### src/rtl/cordic_ci_issuer.sv
// Initiator-side sequencer for the multicycle cosine custom-instruction slave:
// queues operands, issues them one at a time, captures results onto a valid/ready port.
module cordic_ci_issuer #(
    parameter int DEPTH   = 8,
    parameter int TIMEOUT = 15
) (
    input  logic        clock,
    input  logic        aclr,
    input  logic        in_valid,
    input  logic [31:0] in_data,
    output logic        in_ready,
    output logic        ci_aclr,
    output logic        ci_clk_en,
    output logic        ci_start,
    output logic [31:0] ci_dataa,
    input  logic [31:0] ci_result,
    input  logic        ci_done,
    output logic        out_valid,
    output logic [31:0] out_data,
    input  logic        out_ready,
    output logic        busy,
    output logic        timeout_err,
    output logic [15:0] done_count
);

    localparam int         AW        = $clog2(DEPTH);
    localparam logic [7:0] WAIT_LAST = 8'(TIMEOUT - 1);
    localparam logic [AW:0] PTR_ONE  = {{AW{1'b0}}, 1'b1};

    typedef enum logic [1:0] {
        S_IDLE,
        S_ISSUE,
        S_WAIT
    } state_t;

    state_t      state;
    state_t      state_next;

    logic [31:0] mem [DEPTH];
    logic [AW:0] wr_ptr;
    logic [AW:0] rd_ptr;
    logic        full;
    logic        empty;
    logic        push;
    logic        pop;
    logic        capture;
    logic        abort;
    logic        abort_pulse;
    logic [7:0]  wait_cnt;

    // Extra wrap bit distinguishes full from empty when the index bits match.
    assign empty    = (wr_ptr == rd_ptr);
    assign full     = (wr_ptr[AW] != rd_ptr[AW]) &&
                      (wr_ptr[AW-1:0] == rd_ptr[AW-1:0]);
    assign in_ready = !full;
    assign push     = in_valid && !full;
    assign ci_aclr  = aclr || abort_pulse;

    always_ff @(posedge clock) begin
        if (aclr) begin
            state <= S_IDLE;
        end else begin
            state <= state_next;
        end
    end

    always_comb begin
        state_next = state;
        pop        = 1'b0;
        capture    = 1'b0;
        abort      = 1'b0;
        ci_start   = 1'b0;
        ci_clk_en  = 1'b0;
        busy       = 1'b0;
        case (state)
            S_IDLE: begin
                // A pending result must be leaving this cycle before another issue.
                if (!empty && (!out_valid || out_ready)) begin
                    pop        = 1'b1;
                    state_next = S_ISSUE;
                end
            end
            S_ISSUE: begin
                ci_start   = 1'b1;
                ci_clk_en  = 1'b1;
                busy       = 1'b1;
                state_next = S_WAIT;
            end
            S_WAIT: begin
                ci_clk_en = 1'b1;
                busy      = 1'b1;
                if (ci_done) begin
                    capture    = 1'b1;
                    state_next = S_IDLE;
                end else if (wait_cnt == WAIT_LAST) begin
                    abort      = 1'b1;
                    state_next = S_IDLE;
                end
            end
            default: begin
                state_next = S_IDLE;
            end
        endcase
    end

    always_ff @(posedge clock) begin
        if (aclr) begin
            wr_ptr <= '0;
            rd_ptr <= '0;
        end else begin
            if (push) begin
                wr_ptr <= wr_ptr + PTR_ONE;
            end
            if (pop) begin
                rd_ptr <= rd_ptr + PTR_ONE;
            end
        end
    end

    always_ff @(posedge clock) begin
        if (push) begin
            mem[wr_ptr[AW-1:0]] <= in_data;
        end
    end

    always_ff @(posedge clock) begin
        if (aclr) begin
            ci_dataa    <= '0;
            wait_cnt    <= '0;
            abort_pulse <= 1'b0;
            timeout_err <= 1'b0;
        end else begin
            if (pop) begin
                ci_dataa <= mem[rd_ptr[AW-1:0]];
            end
            if (pop) begin
                wait_cnt <= '0;
            end else if (state == S_WAIT) begin
                wait_cnt <= wait_cnt + 8'd1;
            end
            abort_pulse <= abort;
            if (abort) begin
                timeout_err <= 1'b1;
            end
        end
    end

    // Capture takes priority over the consumer draining the previous result.
    always_ff @(posedge clock) begin
        if (aclr) begin
            out_valid  <= 1'b0;
            out_data   <= '0;
            done_count <= '0;
        end else begin
            if (capture) begin
                out_valid  <= 1'b1;
                out_data   <= ci_result;
                done_count <= done_count + 16'd1;
            end else if (out_ready) begin
                out_valid <= 1'b0;
            end
        end
    end

endmodule
### config.mk
export PLATFORM = ihp-sg13g2
export DESIGN_NAME = cordic_ci_issuer
export DESIGN_NICKNAME = d
export VERILOG_FILES = /design/src/rtl/cordic_ci_issuer.sv
export SDC_FILE = /design/constraint.sdc
export NUM_CORES = 1
export LEC_CHECK = 0
export BUFFER_PORTS_ARGS = -buffer_cell sg13g2_buf_4
export CORE_ASPECT_RATIO = 0.5
export CORE_MARGIN = 25
export CORE_UTILIZATION = 40
export CTS_BUF_LIST = sg13g2_buf_4 sg13g2_buf_8
export DETAILED_ROUTE_END_ITERATION = 12
export PLACE_DENSITY = 0.55
export SLEW_MARGIN = 30
export SYNTH_ARGS = -nofsm -noshare
export SYNTH_HDL_FRONTEND = slang
export SYNTH_SLANG_ARGS = --single-unit
### constraint.sdc
create_clock -name clock -period 1.4 [get_ports clock]
set_input_delay 0 -clock clock [delete_from_list [all_inputs] [get_ports clock]]
set_output_delay 0 -clock clock [all_outputs]
set_load 0.01 [all_outputs]
# Word level (Yosys, flattened, before mapping)
# Memory sizes are Yosys's and may differ from the RTL's. A register that Yosys moved wholly into a read port is not among the register bits.
# Cells that the tools add are included.
dict set report classes {
  bitwise 0
  n_eq_ne 8
  mul 0
  order_cmp 0
  add_sub_neg 4
  div_mod_pow 0
  n_shift 0
  mux 17
  reduce_logical 13
}
# operator count
set op_table {}
lappend op_table {{$add 16x1->16 const B} 1}
lappend op_table {{$mux 1} 13}
lappend op_table {{$add 4x1->4 const B} 2}
lappend op_table {{$add 8x1->8 const B} 1}
lappend op_table {{$eq 8x4->1 const B} 1}
lappend op_table {{$mux 2} 3}
lappend op_table {{$pmux 2 s3} 1}
lappend op_table {{$eq 4x4->1} 1}
lappend op_table {{$reduce_or 2->1} 2}
lappend op_table {{$eq 3x3->1} 1}
lappend op_table {{$logic_and 1x1->1} 3}
lappend op_table {{$logic_not 1->1} 3}
lappend op_table {{$ne 3x3->1 const B} 1}
lappend op_table {{$eq 2x1->1 const B} 1}
lappend op_table {{$eq 2x2->1 const B} 1}
lappend op_table {{$logic_not 2->1} 1}
lappend op_table {{$logic_or 1x1->1} 2}
lappend op_table {{$ne 2x2->1 const B} 1}
lappend op_table {{$reduce_and 2->1} 1}
lappend op_table {{$reduce_bool 2->1} 1}
lappend op_table {{$ne 1x1->1} 1}
dict set report word_totals {
  ff_bits 69
  mem_bits_ro 0
  elab_cells 52
  ramBits 256
  in_bits 69
  latch_bits 0
  memories 1
  output_inout_bits 87
}
# memory depth word_bits read_ports rd_clocked_by_memory_dff write_ports line
set memory_table {}
lappend memory_table {mem 8 32 1 1 1 39} ;# logic [31:0] mem [DEPTH];

# Depth between registers and ports, before layout
# Gate-level depths: netlist of the first run.
dict set report logic_depth {
  ltp_word 6
  depth_mapped 9
  depth_no_buf 5
}

# Worst setup path after synthesis of the first run
# Ideal clock, no wire load.
dict set report synth_path {
  path_kind {register -> register}
  from {register rd_ptr[0]}
  to {memory mem[0][10]}
  period_less_slack_ps 1295
  required_time_ps 1278
  arrival_time_ps 1173
  path_buffers 3
  path_stages_with_launch 8
  setup_ps 122
  path_slack_ps 105
  path_cell_list {dfrbpq_1 -> buf_8 -> xor2_1 -> nor4_2 -> buf_8 -> nor4_2 -> buf_8 -> mux2_1}
}
dict set report synth_via {
  elab_chain_len 6
}
# element line
set synth_rtl {}
lappend synth_rtl {{from (decl)} 41} ;# logic [AW:0] rd_ptr;
lappend synth_rtl {{from (signal assigned)} 115} ;# rd_ptr <= rd_ptr + PTR_ONE;
lappend synth_rtl {{$eq 3x3->1} 54} ;# (wr_ptr[AW-1:0] == rd_ptr[AW-1:0]);
lappend synth_rtl {{$logic_and 1x1->1} 53} ;# assign full = (wr_ptr[AW] != rd_ptr[AW]) &&
lappend synth_rtl {{$logic_not 1->1} 56} ;# assign push = in_valid && !full;
lappend synth_rtl {{$logic_and 1x1->1} 56}
lappend synth_rtl {{$mux 1} 121} ;# if (push) begin
lappend synth_rtl {{$mux 1 (not written as such)} 122} ;# mem[wr_ptr[AW-1:0]] <= in_data;
lappend synth_rtl {{to (decl)} 39}
# Every way passes these cells.

# Worst setup path after layout of the first run
dict set report layout_path {
  from {register wr_ptr[0]}
  to {memory mem[0][2]}
}
dict set report layout_via {
  elab_chain_len 6
}
# element line
set layout_rtl {}
lappend layout_rtl {{from (decl)} 40} ;# logic [AW:0] wr_ptr;
lappend layout_rtl {{from (signal assigned)} 112} ;# wr_ptr <= wr_ptr + PTR_ONE;
lappend layout_rtl {{$eq 3x3->1} 54}
lappend layout_rtl {{$logic_and 1x1->1} 53}
lappend layout_rtl {{$logic_not 1->1} 56}
lappend layout_rtl {{$logic_and 1x1->1} 56}
lappend layout_rtl {{$mux 1} 121}
lappend layout_rtl {{$mux 1 (not written as such)} 122}
# Several ways; a longest one is shown, not always the timed one.

==> results.cfg, run 1 <==
[outcome]
status = finished clean

[worst_hold_path]
hold_start = ci_result[12]
holdPathStages = 4
min_path_type = in2reg
hold-path-endpoint = out_data[12]

[sta]
setup_viol = 0
rsz0062_at_grt = true
setup-tns-final_ns = 0
hold_viol = 0
fmax_mhz = 738
fin_crit_sh = 0.967
clock_skew_ns = 0.00814
slew_headroom = 0.897
finalCriticalPeriod_ns = 1.35
slew_viol_final = 0
drv_fanout = 0
worst_pin_slew_ns = 0.258

[power_and_ir_drop]
total_power_mw = 28.1
powerDensity_nw_per_um2 = 738
ir_worst_vdd_uv = 10800
p_leak_nw = 2450

[place]
dp_hpwl_um = 43200
portBuffers = 155
gp_congestion = 0.490
place_inst = 1735

[logic_synthesis]
post-synth-top-area-fraction = 0.585
synth_seq_cells = 357
seq_area_frac_synth = 0.585
synth_cell_types = 32
syn_area_sq_um = 29900
yosysTopAreaCell = dfrbpq_1
synthFlopType = dfrbpq_1
syn_inst = 1205
synth_common_cells = dfrbpq_1, mux2_1, nand2_1
syn_area_per_cell_sq_um = 24.8
synth.most_common_cell = dfrbpq_1
yosysWarningCount = 1
synth_area_leaders = dfrbpq_1, mux2_1, mux4_1

[layout]
areaGrowthSynthToFinish_pct = 27.3
final_cell_count_no_fill = 1875
diodes = 0
final_util = 0.521
fin_nets = 1942
filler_cell_count = 3850
drive_above_1_share = 0.164

[worst_setup_path]
critPathRequiredTime_ns = 1.59
critical_path_class = reg2reg
worstSetupStartpointType = flip-flop
critPathLaunch = wr_ptr[0]
r2r_cells = 7
worst-path-max-fanout = 8
regToRegStartpoint = wr_ptr[0]
worstPathArrival_ns = 1.54
r2r_end = mem[0][2]
endpoint_kind = flip-flop
crit_buf_inv = 3
cp_cell_sequence = xor2_1, nor4_2, buf_2, nor4_2, buf_8, buf_16, mux2_1
critPathSlowestCell = nor4_2
ff2ff_setup_slack_ns = 0.05
cpMostUsedCell = nor4_2
slowest_delay_ns = 0.22
critPathTopFamily = buffers and inverters

[routing]
dr_wl_metal3_um = 25900
wl_metal4_um = 684
num_vias = 10400
detail_route.drc_violations = 0
wl_um = 58000
wl_metal2_um = 31400
drt-pass1-iter-count = 4
drtIter0Drc = 423
wl_per_cell_um = 30.9
routed_via_density = 5.54
antenna_left = 0

[floorplan]
num_rows = 50
start_util = 0.410
die_w_um = 436
well_tap_count = 0
coreArea_sq_um = 72900
die_h_um = 243
die_area_sq_um = 106000
ios = 156

[run]
maxCapViolations = 0

[global_route]
grt_pass1_wl_um = 87500
grt_pass1_vias = 11600
track_usage = 0.0708
overflow = 0
grt_max_degree = 9
antenna_found_initial = 0

[clock_tree]
numCtsBuffers = 54
insertion_delay_ns = 0.31
cts_tree = done
cts.root.buffer_cell = buf_8
clk_pin_slew_ns = 0.03
clock-sinks = 357
cts_buffer_depth = 3
htree_levels = 3
-- worst max-delay path by stage --
| stage | to | slack, ns | depth (start not counted) |
|---|---|---|---|
| 5_1_grt | mem[0][6] | -0.03 | 7 |
| 3_3_place_gp | ci_dataa[12] | 0.04 | 6 |
| 6_report | mem[0][2] | 0.05 | 7 |
| 4_1_cts | ci_dataa[12] | 0.01 | 6 |
| 3_5_place_dp | ci_dataa[12] | 0.02 | 6 |
| 2_1_floorplan | mem[0][10] | 0.10 | 7 |
-- registers in the layout, indices dropped and copies added, names as in the netlist --
signal and flops:
wait_cnt 8, done_count 16, out_data 32, abort_pulse 1, wr_ptr 4, mem 256, timeout_err 1, state 2
rd_ptr 4, out_valid 1, ci_dataa 32
-- stage by stage --
stage | setup WS (ns) | hold slack [ns] | area (sq um)
final | 0.0456 | 0.246 | 38000
after global routing | -0.0301 | 0.209 | 38000
after CTS | 0.0101 | 0.199 | 37700
after detailed placement | 0.0208 | 0.175 | 35300
after global placement | 0.0449 | 0.173 | 35300
after floorplan | 0.105 | 0.106 | 32500
-- layout by cell type (no fill, tap or decap), drive strengths merged, types with 3 or more instances in the layout --
master | synthesis | final
buf | 128 | 374
dfrbpq | 357 | 357
tiehi | 1 | 357
mux2 | 294 | 294
nand2 | 106 | 106
a21oi | 77 | 77
dlygate4sd3 | 0 | 68
mux4 | 64 | 64
a21o | 32 | 32
nor2 | 29 | 29
xnor2 | 17 | 17
inv | 14 | 14
nor2b | 11 | 11
nand4 | 10 | 10
o21ai | 10 | 10
nand3 | 8 | 8
nor4 | 8 | 8
xor2 | 7 | 7
nand3b | 7 | 7
nor3 | 6 | 6
and2 | 4 | 4
or3 | 4 | 4
nand2b | 3 | 3
or4 | 3 | 3
and3 | 3 | 3
-- metal layers --
metal,GRT usage,vias to the layer above,share of wire
Metal5,0,-,0
Metal2,0.170,4700,0.54
Metal1,-,5597,-
Metal4,0.000240,0,0.012
Metal3,0.118,85,0.45
-- report_power, final --
part	internal (mW)	total, mW	switching (mW)
clock	3.05	5.64	2.59
sequential	15.9	16.5	0.587
combinational	3.61	5.96	2.35
-- worst min-delay path, delay by kind of cell --
kind                   cells  cell delay, ns
AND/OR/NAND/NOR            1            0.03
AO/OA/AOI/OAI              1            0.05
buffers and inverters      2            0.44
-- cells by family after synthesis --
logic type | after synthesis | share of synthesized area
other | 1 | 0.000243
buffers and inverters | 142 | 0.0434
AOI/OAI and AO/OA | 119 | 0.0400
xor gates and xnor gates | 24 | 0.0117
muxes | 358 | 0.260
DFF | 357 | 0.585
and+or+nand+nor | 204 | 0.0590
-- area by class of cell --
cell class,count,area [sq um],area share
Sequential cell,357,17500,0.460
Tie cell,357,2590,0.0682
Inverter,14,78.0,0.00205
Clock buffer,58,1370,0.0360
Multi-Input combinational cell,705,11100,0.292
Timing Repair Buffer,384,5400,0.142
-- what timing repair did --
item,in CTS,in global routing
hold buffers,68,0
setup buffers,0,14
endpoints found under the setup margin,0,164
endpoints found under the hold margin,296,0
gates resized for setup,0,23
(Power assumes the default switching activity.)
==> run 2: changes to the inputs <==
Settings changed: GPL_TIMING_DRIVEN set to 0, SLEW_MARGIN 30 to not set.
==> run 2 against run 1 <==
  * Cell count grew 3.1%
  * Core utilization is 2.4 points higher
  * Sequential power about the same
  * Hold slack got worse by 0.015 ns
  * Setup slack worse by 0.058 ns
  * Via count up 3.2%
  * Global-route usage is 0.62 points higher
  * Combinational power up 12%
  * Critical path type unchanged
  * Final area grew 4.6%
  * The flow now finishes with violations (negative setup slack)
  * Critical path depth up 3
  * Sequential share of layout area down 2.0 points
  * Largest cell class unchanged
==> results.cfg, run 2 (synthesized netlist as in run 1, its figures left out) <==
[routing]
num_vias = 10700
wl_metal2_um = 34100
drt-pass1-iter-count = 4
detail_route.drc_violations = 0
drtIter0Drc = 495
wl_um = 63600
dr_wl_metal3_um = 28700
routed_via_density = 5.54
wl_metal4_um = 783
antenna_left = 0
wl_per_cell_um = 32.9

[sta]
setup_viol = 18
slew_viol_final = 0
drv_fanout = 0
rsz0062_at_grt = true
worst_pin_slew_ns = 0.251
finalCriticalPeriod_ns = 1.41
slew_headroom = 0.900
fin_crit_sh = 1.01
hold_viol = 0
finalWorstSetupSlack_ns = -0.0129
hold-worst-slack_ns = 0.231
clock_skew_ns = 0.0178
fmax_mhz = 708

[worst_setup_path]
worst-path-max-fanout = 8
worstPathArrival_ns = 1.60
critical_path_class = reg2reg
worstSetupStartpointType = flip-flop
critPathRequiredTime_ns = 1.58
endpoint_kind = flip-flop

[clock_tree]
cts_buffer_depth = 3
clock-sinks = 357
numCtsBuffers = 54
insertion_delay_ns = 0.32
clk_pin_slew_ns = 0.04
htree_levels = 3
cts_tree = done
cts.root.buffer_cell = buf_8

[layout]
final_util = 0.545
largest_register_ffs = 256
areaGrowthSynthToFinish_pct = 33.1
diodes = 0
final_common_cell = tiehi
fin_nets = 2001
drive_above_1_share = 0.174
final_area_sq_um = 39800
layout_common_cells = tiehi, dfrbpq_1, mux2_1

[global_route]
antenna_found_initial = 0
track_usage = 0.0769
grt_pass1_vias = 11800
overflow = 0
grt_max_degree = 9
grt_pass1_wl_um = 93400

[floorplan]
well_tap_count = 0
die_area_sq_um = 106000
die_w_um = 436
die_h_um = 243
ios = 156
start_util = 0.410
coreArea_sq_um = 72900
num_rows = 50

[run]
maxCapViolations = 0

[power_and_ir_drop]
p_leak_nw = 2390
ir_worst_vdd_uv = 16500
total_power_mw = 28.7
powerDensity_nw_per_um2 = 723

[place]
gp_congestion = 0.489
portBuffers = 121
dp_hpwl_um = 48000
placed_area_sq_um = 34700

[worst_hold_path]
min_path_type = in2reg

[outcome]
status = complete, but fails checks
violations = negative setup slack
run 2: cell count changes in the layout (fill, tap and decap cells not counted), sizes merged:
| cell | change |
|---|---|
| buf | +59 |
run 2: per-stage QoR:
| stage | instances | worst slack [ns] | TNS [ns] |
|---|---|---|---|
| 2_1_floorplan | 1561 | 0.105 | 0 |
| 3_3_place_gp | 1682 | -0.266 | -25.49 |
| 3_5_place_dp | 1754 | -0.619 | -92.85 |
| 4_1_cts | 1900 | 0.000579 | 0 |
| 5_1_grt | 1934 | -0.0763 | -6.36 |
| 6_report | 1934 | -0.0129 | -0.0654 |
run 2: worst paths after layout:
path,start,endpoint,slack (ns),cells past startpoint
setup reg to reg,rd_ptr[0],mem[5][7],-0.01,10
hold reg to reg,out_data[8],out_data[8],0.30,2
setup / recovery,rd_ptr[0],mem[5][7],-0.01,10
hold / removal,ci_result[30],out_data[30],0.23,4
run 2: repair_timing:
action / in CTS / in global routing
hold endpoints to repair: 296 / 0
endpoints found under the setup margin: 279 / 264
pin swaps: 8 / 8
hold buffers: 68 / 0
gates resized for setup: 171 / 99
setup buffers: 23 / 34
run 2: per-layer routing:
layer / up-vias / GRT usage / part of all wire
Metal1: 5736 / - / -
Metal2: 4899 / 0.182 / 0.54
Metal3: 79 / 0.130 / 0.45
Metal4: 0 / 0.000759 / 0.012
Metal5: - / 0 / 0
run 2: final cells by class:
class                   count  area (sq um)
flip-flops and latches    357         17500
clock buffers              58          1370
repair buffers            317          5360
fillers                  3729         33200
tie cells                 357          2590
multi-input cells         705         11100
plain buffers             126          1750
inverters                  14          88.9
run 2: critical path, cell delays in order, from the launching register on:
cell,delay [ns]
dfrbpq_1,0.18
buf_8,0.09
xor2_1,0.12
nor4_2,0.19
buf_8,0.13
inv_8,0.03
nand4_1,0.05
buf_4,0.14
buf_8,0.10
buf_16,0.08
mux2_1,0.15
run 2: power by group:
group	switching, mW	internal [mW]
logic	2.68	4.01
registers	0.539	15.9
clock network	2.58	3.05
total	5.79	22.9
==> run 3: changes to the inputs <==
Settings changed: BUFFER_PORTS_ARGS -buffer_cell sg13g2_buf_4 to -buffer_cell sg13g2_buf_2, REMOVE_ABC_BUFFERS set to 1.
==> run 3 against run 2 <==
  * The run still ends with negative setup slack unresolved
  * Sequential share of layout area increased by 2.3 points
  * Clock power about the same
  * Clock-buffer cell count unchanged
  * First-iteration DRC count increased by 0.40%
  * Global-route usage about the same
  * Clock skew decreased by 0.0083 ns
  * Non-clock buffer count decreased by 82
==> results.cfg, run 3 (synthesized netlist as in run 1, its figures left out) <==
[outcome]
status = complete, but fails checks
violations = negative setup slack

[layout]
final_cell_count_no_fill = 1852
layout_common_cells = tiehi, dfrbpq_1, mux2_1
regArea_sq_um = 17500
filler_cell_count = 3817
fin_nets = 1919
largest_register_ffs = 256
drive_above_1_share = 0.172
final_area_sq_um = 37800
multi_input_area_sq_um = 11100
final_common_cell = tiehi
diodes = 0
areaGrowthSynthToFinish_pct = 26.6
final_util = 0.518

[routing]
antenna_left = 0
num_vias = 10400
routed_via_density = 5.64
wl_um = 63200
wl_per_cell_um = 34.1
drt-pass1-iter-count = 4
drtIter0Drc = 497
detail_route.drc_violations = 0

[sta]
hold-worst-slack_ns = 0.118
slew_headroom = 0.860
setup_viol = 298
drv_fanout = 0
clock_skew_ns = 0.00953
finalWorstSetupSlack_ns = -0.254
finalCriticalPeriod_ns = 1.65
slew_viol_final = 0
fmax_mhz = 605
hold_viol = 0
fin_crit_sh = 1.18
rsz0062_at_grt = true
setup-tns-final_ns = -42.37
worst_pin_slew_ns = 0.350

[worst_setup_path]
critical_path_class = reg2reg
worstSetupStartpointType = flip-flop
regToRegStartpoint = rd_ptr[0]
critPathSlowestCell = dfrbpq_2
crit_end = mem[3][2]
slowest_delay_ns = 0.22
crit_cells = 12
crit_buf_inv = 8
critPathLaunch = rd_ptr[0]
critPathRequiredTime_ns = 1.59
endpoint_kind = flip-flop
r2r_end = mem[3][2]
ff2ff_setup_slack_ns = -0.25
worst-path-max-fanout = 8
critPathTopFamily = buffers and inverters
r2r_cells = 12
cpMostUsedCell = buf_16
worstPathArrival_ns = 1.85
cp_cell_sequence = buf_8, buf_16, buf_16, xor2_1, nor4_2, buf_2, inv_4, nand4_1, buf_8, buf_16, buf_16, mux2_1

[power_and_ir_drop]
seq_power_share = 0.580
power.internal_mw = 22.6
p_leak_nw = 2480
ir_worst_vdd_uv = 14600
pwr-share-comb = 0.222
power.switching_fraction = 0.201
pwr-share-clk = 0.198
powerDensity_nw_per_um2 = 750
power.switching_mw = 5.71

[global_route]
grt_max_degree = 9
grt_pass1_wl_um = 92800
track_usage = 0.0768
grt_pass1_vias = 11500
overflow = 0
antenna_found_initial = 0

[worst_hold_path]
min_path_type = in2reg

[clock_tree]
numCtsBuffers = 54
cts.root.buffer_cell = buf_8
clk_pin_slew_ns = 0.03
clock-sinks = 357
cts_buffer_depth = 3
insertion_delay_ns = 0.31
cts_tree = done
htree_levels = 3

[floorplan]
die_area_sq_um = 106000
well_tap_count = 0
die_w_um = 436
ios = 156
die_h_um = 243
start_util = 0.410
coreArea_sq_um = 72900
num_rows = 50

[place]
dp_hpwl_um = 44500
gp_congestion = 0.563
portBuffers = 155
placed_area_sq_um = 33500
place_inst = 1708

[run]
maxCapViolations = 0
-- run 3: repair_timing --
| action | CTS | global route |
|---|---|---|
| endpoints found under the setup margin | 325 | 321 |
| pin swaps | 11 | 1 |
| cloned | 0 | 0 |
| setup buffers | 27 | 1 |
| resized for setup | 210 | 20 |
| endpoints found under the hold margin | 295 | 8 |
| hold buffers | 66 | 1 |
-- run 3: how the worst min path moves through the flow --
stage / from / end / slack (ns) / cells after the start
floorplan: aclr / done_count[10] / 0.05 / 1
CTS: in_data[13] / mem[5][13] / -0.10 / 2
finish: aclr / out_valid / 0.12 / 4
detailed placement: ci_result[28] / out_data[28] / 0.18 / 3
global route: aclr / timeout_err / 0.12 / 4
global placement: ci_result[16] / out_data[16] / 0.17 / 3
-- run 3: metrics by stage --
step                setup slack, ns  total power, mW
finish                       -0.254             28.3
global route                 -0.329             29.4
CTS                          -0.152             28.5
detailed placement            -1.96             22.1
global placement              -6.09             20.2
floorplan                     -3.21             19.9
-- run 3: worst reg2reg max path, stage by stage (launching register included) --
cell	delay (ns)
dfrbpq_2	0.22
buf_8	0.10
buf_16	0.09
buf_16	0.08
xor2_1	0.17
nor4_2	0.06
buf_2	0.12
inv_4	0.05
nand4_1	0.17
buf_8	0.15
buf_16	0.10
buf_16	0.09
mux2_1	0.13
-- run 3: area by class of cell --
| type | count | share of cell area |
|---|---|---|
| timing repair buffer | 361 | 0.137 |
| clock buffer | 58 | 0.0362 |
| multi-input combinational | 705 | 0.294 |
| inverter | 14 | 0.00216 |
| sequential | 357 | 0.463 |
| tie | 357 | 0.0685 |
-- run 3: power by group through the flow --
stage | combinational [mW] | clock, mW | sequential, mW
final | 6.28 | 5.62 | 16.4
after CTS | 6.31 | 5.74 | 16.4
after global placement | 3.73 | 0 | 16.4
after detailed placement | 5.52 | 0 | 16.6
after floorplan | 3.26 | 0 | 16.6
after global routing | 6.76 | 6.12 | 16.5
-- run 3: layer usage --
| metal | track usage | share of wire | wire length (um) |
|---|---|---|---|
| Metal2 | 0.183 | 0.53 | 33600 |
| Metal4 | 0.000280 | 0.0070 | 440 |
| Metal5 | 0 | 0 | 0 |
| Metal3 | 0.130 | 0.46 | 29100 |
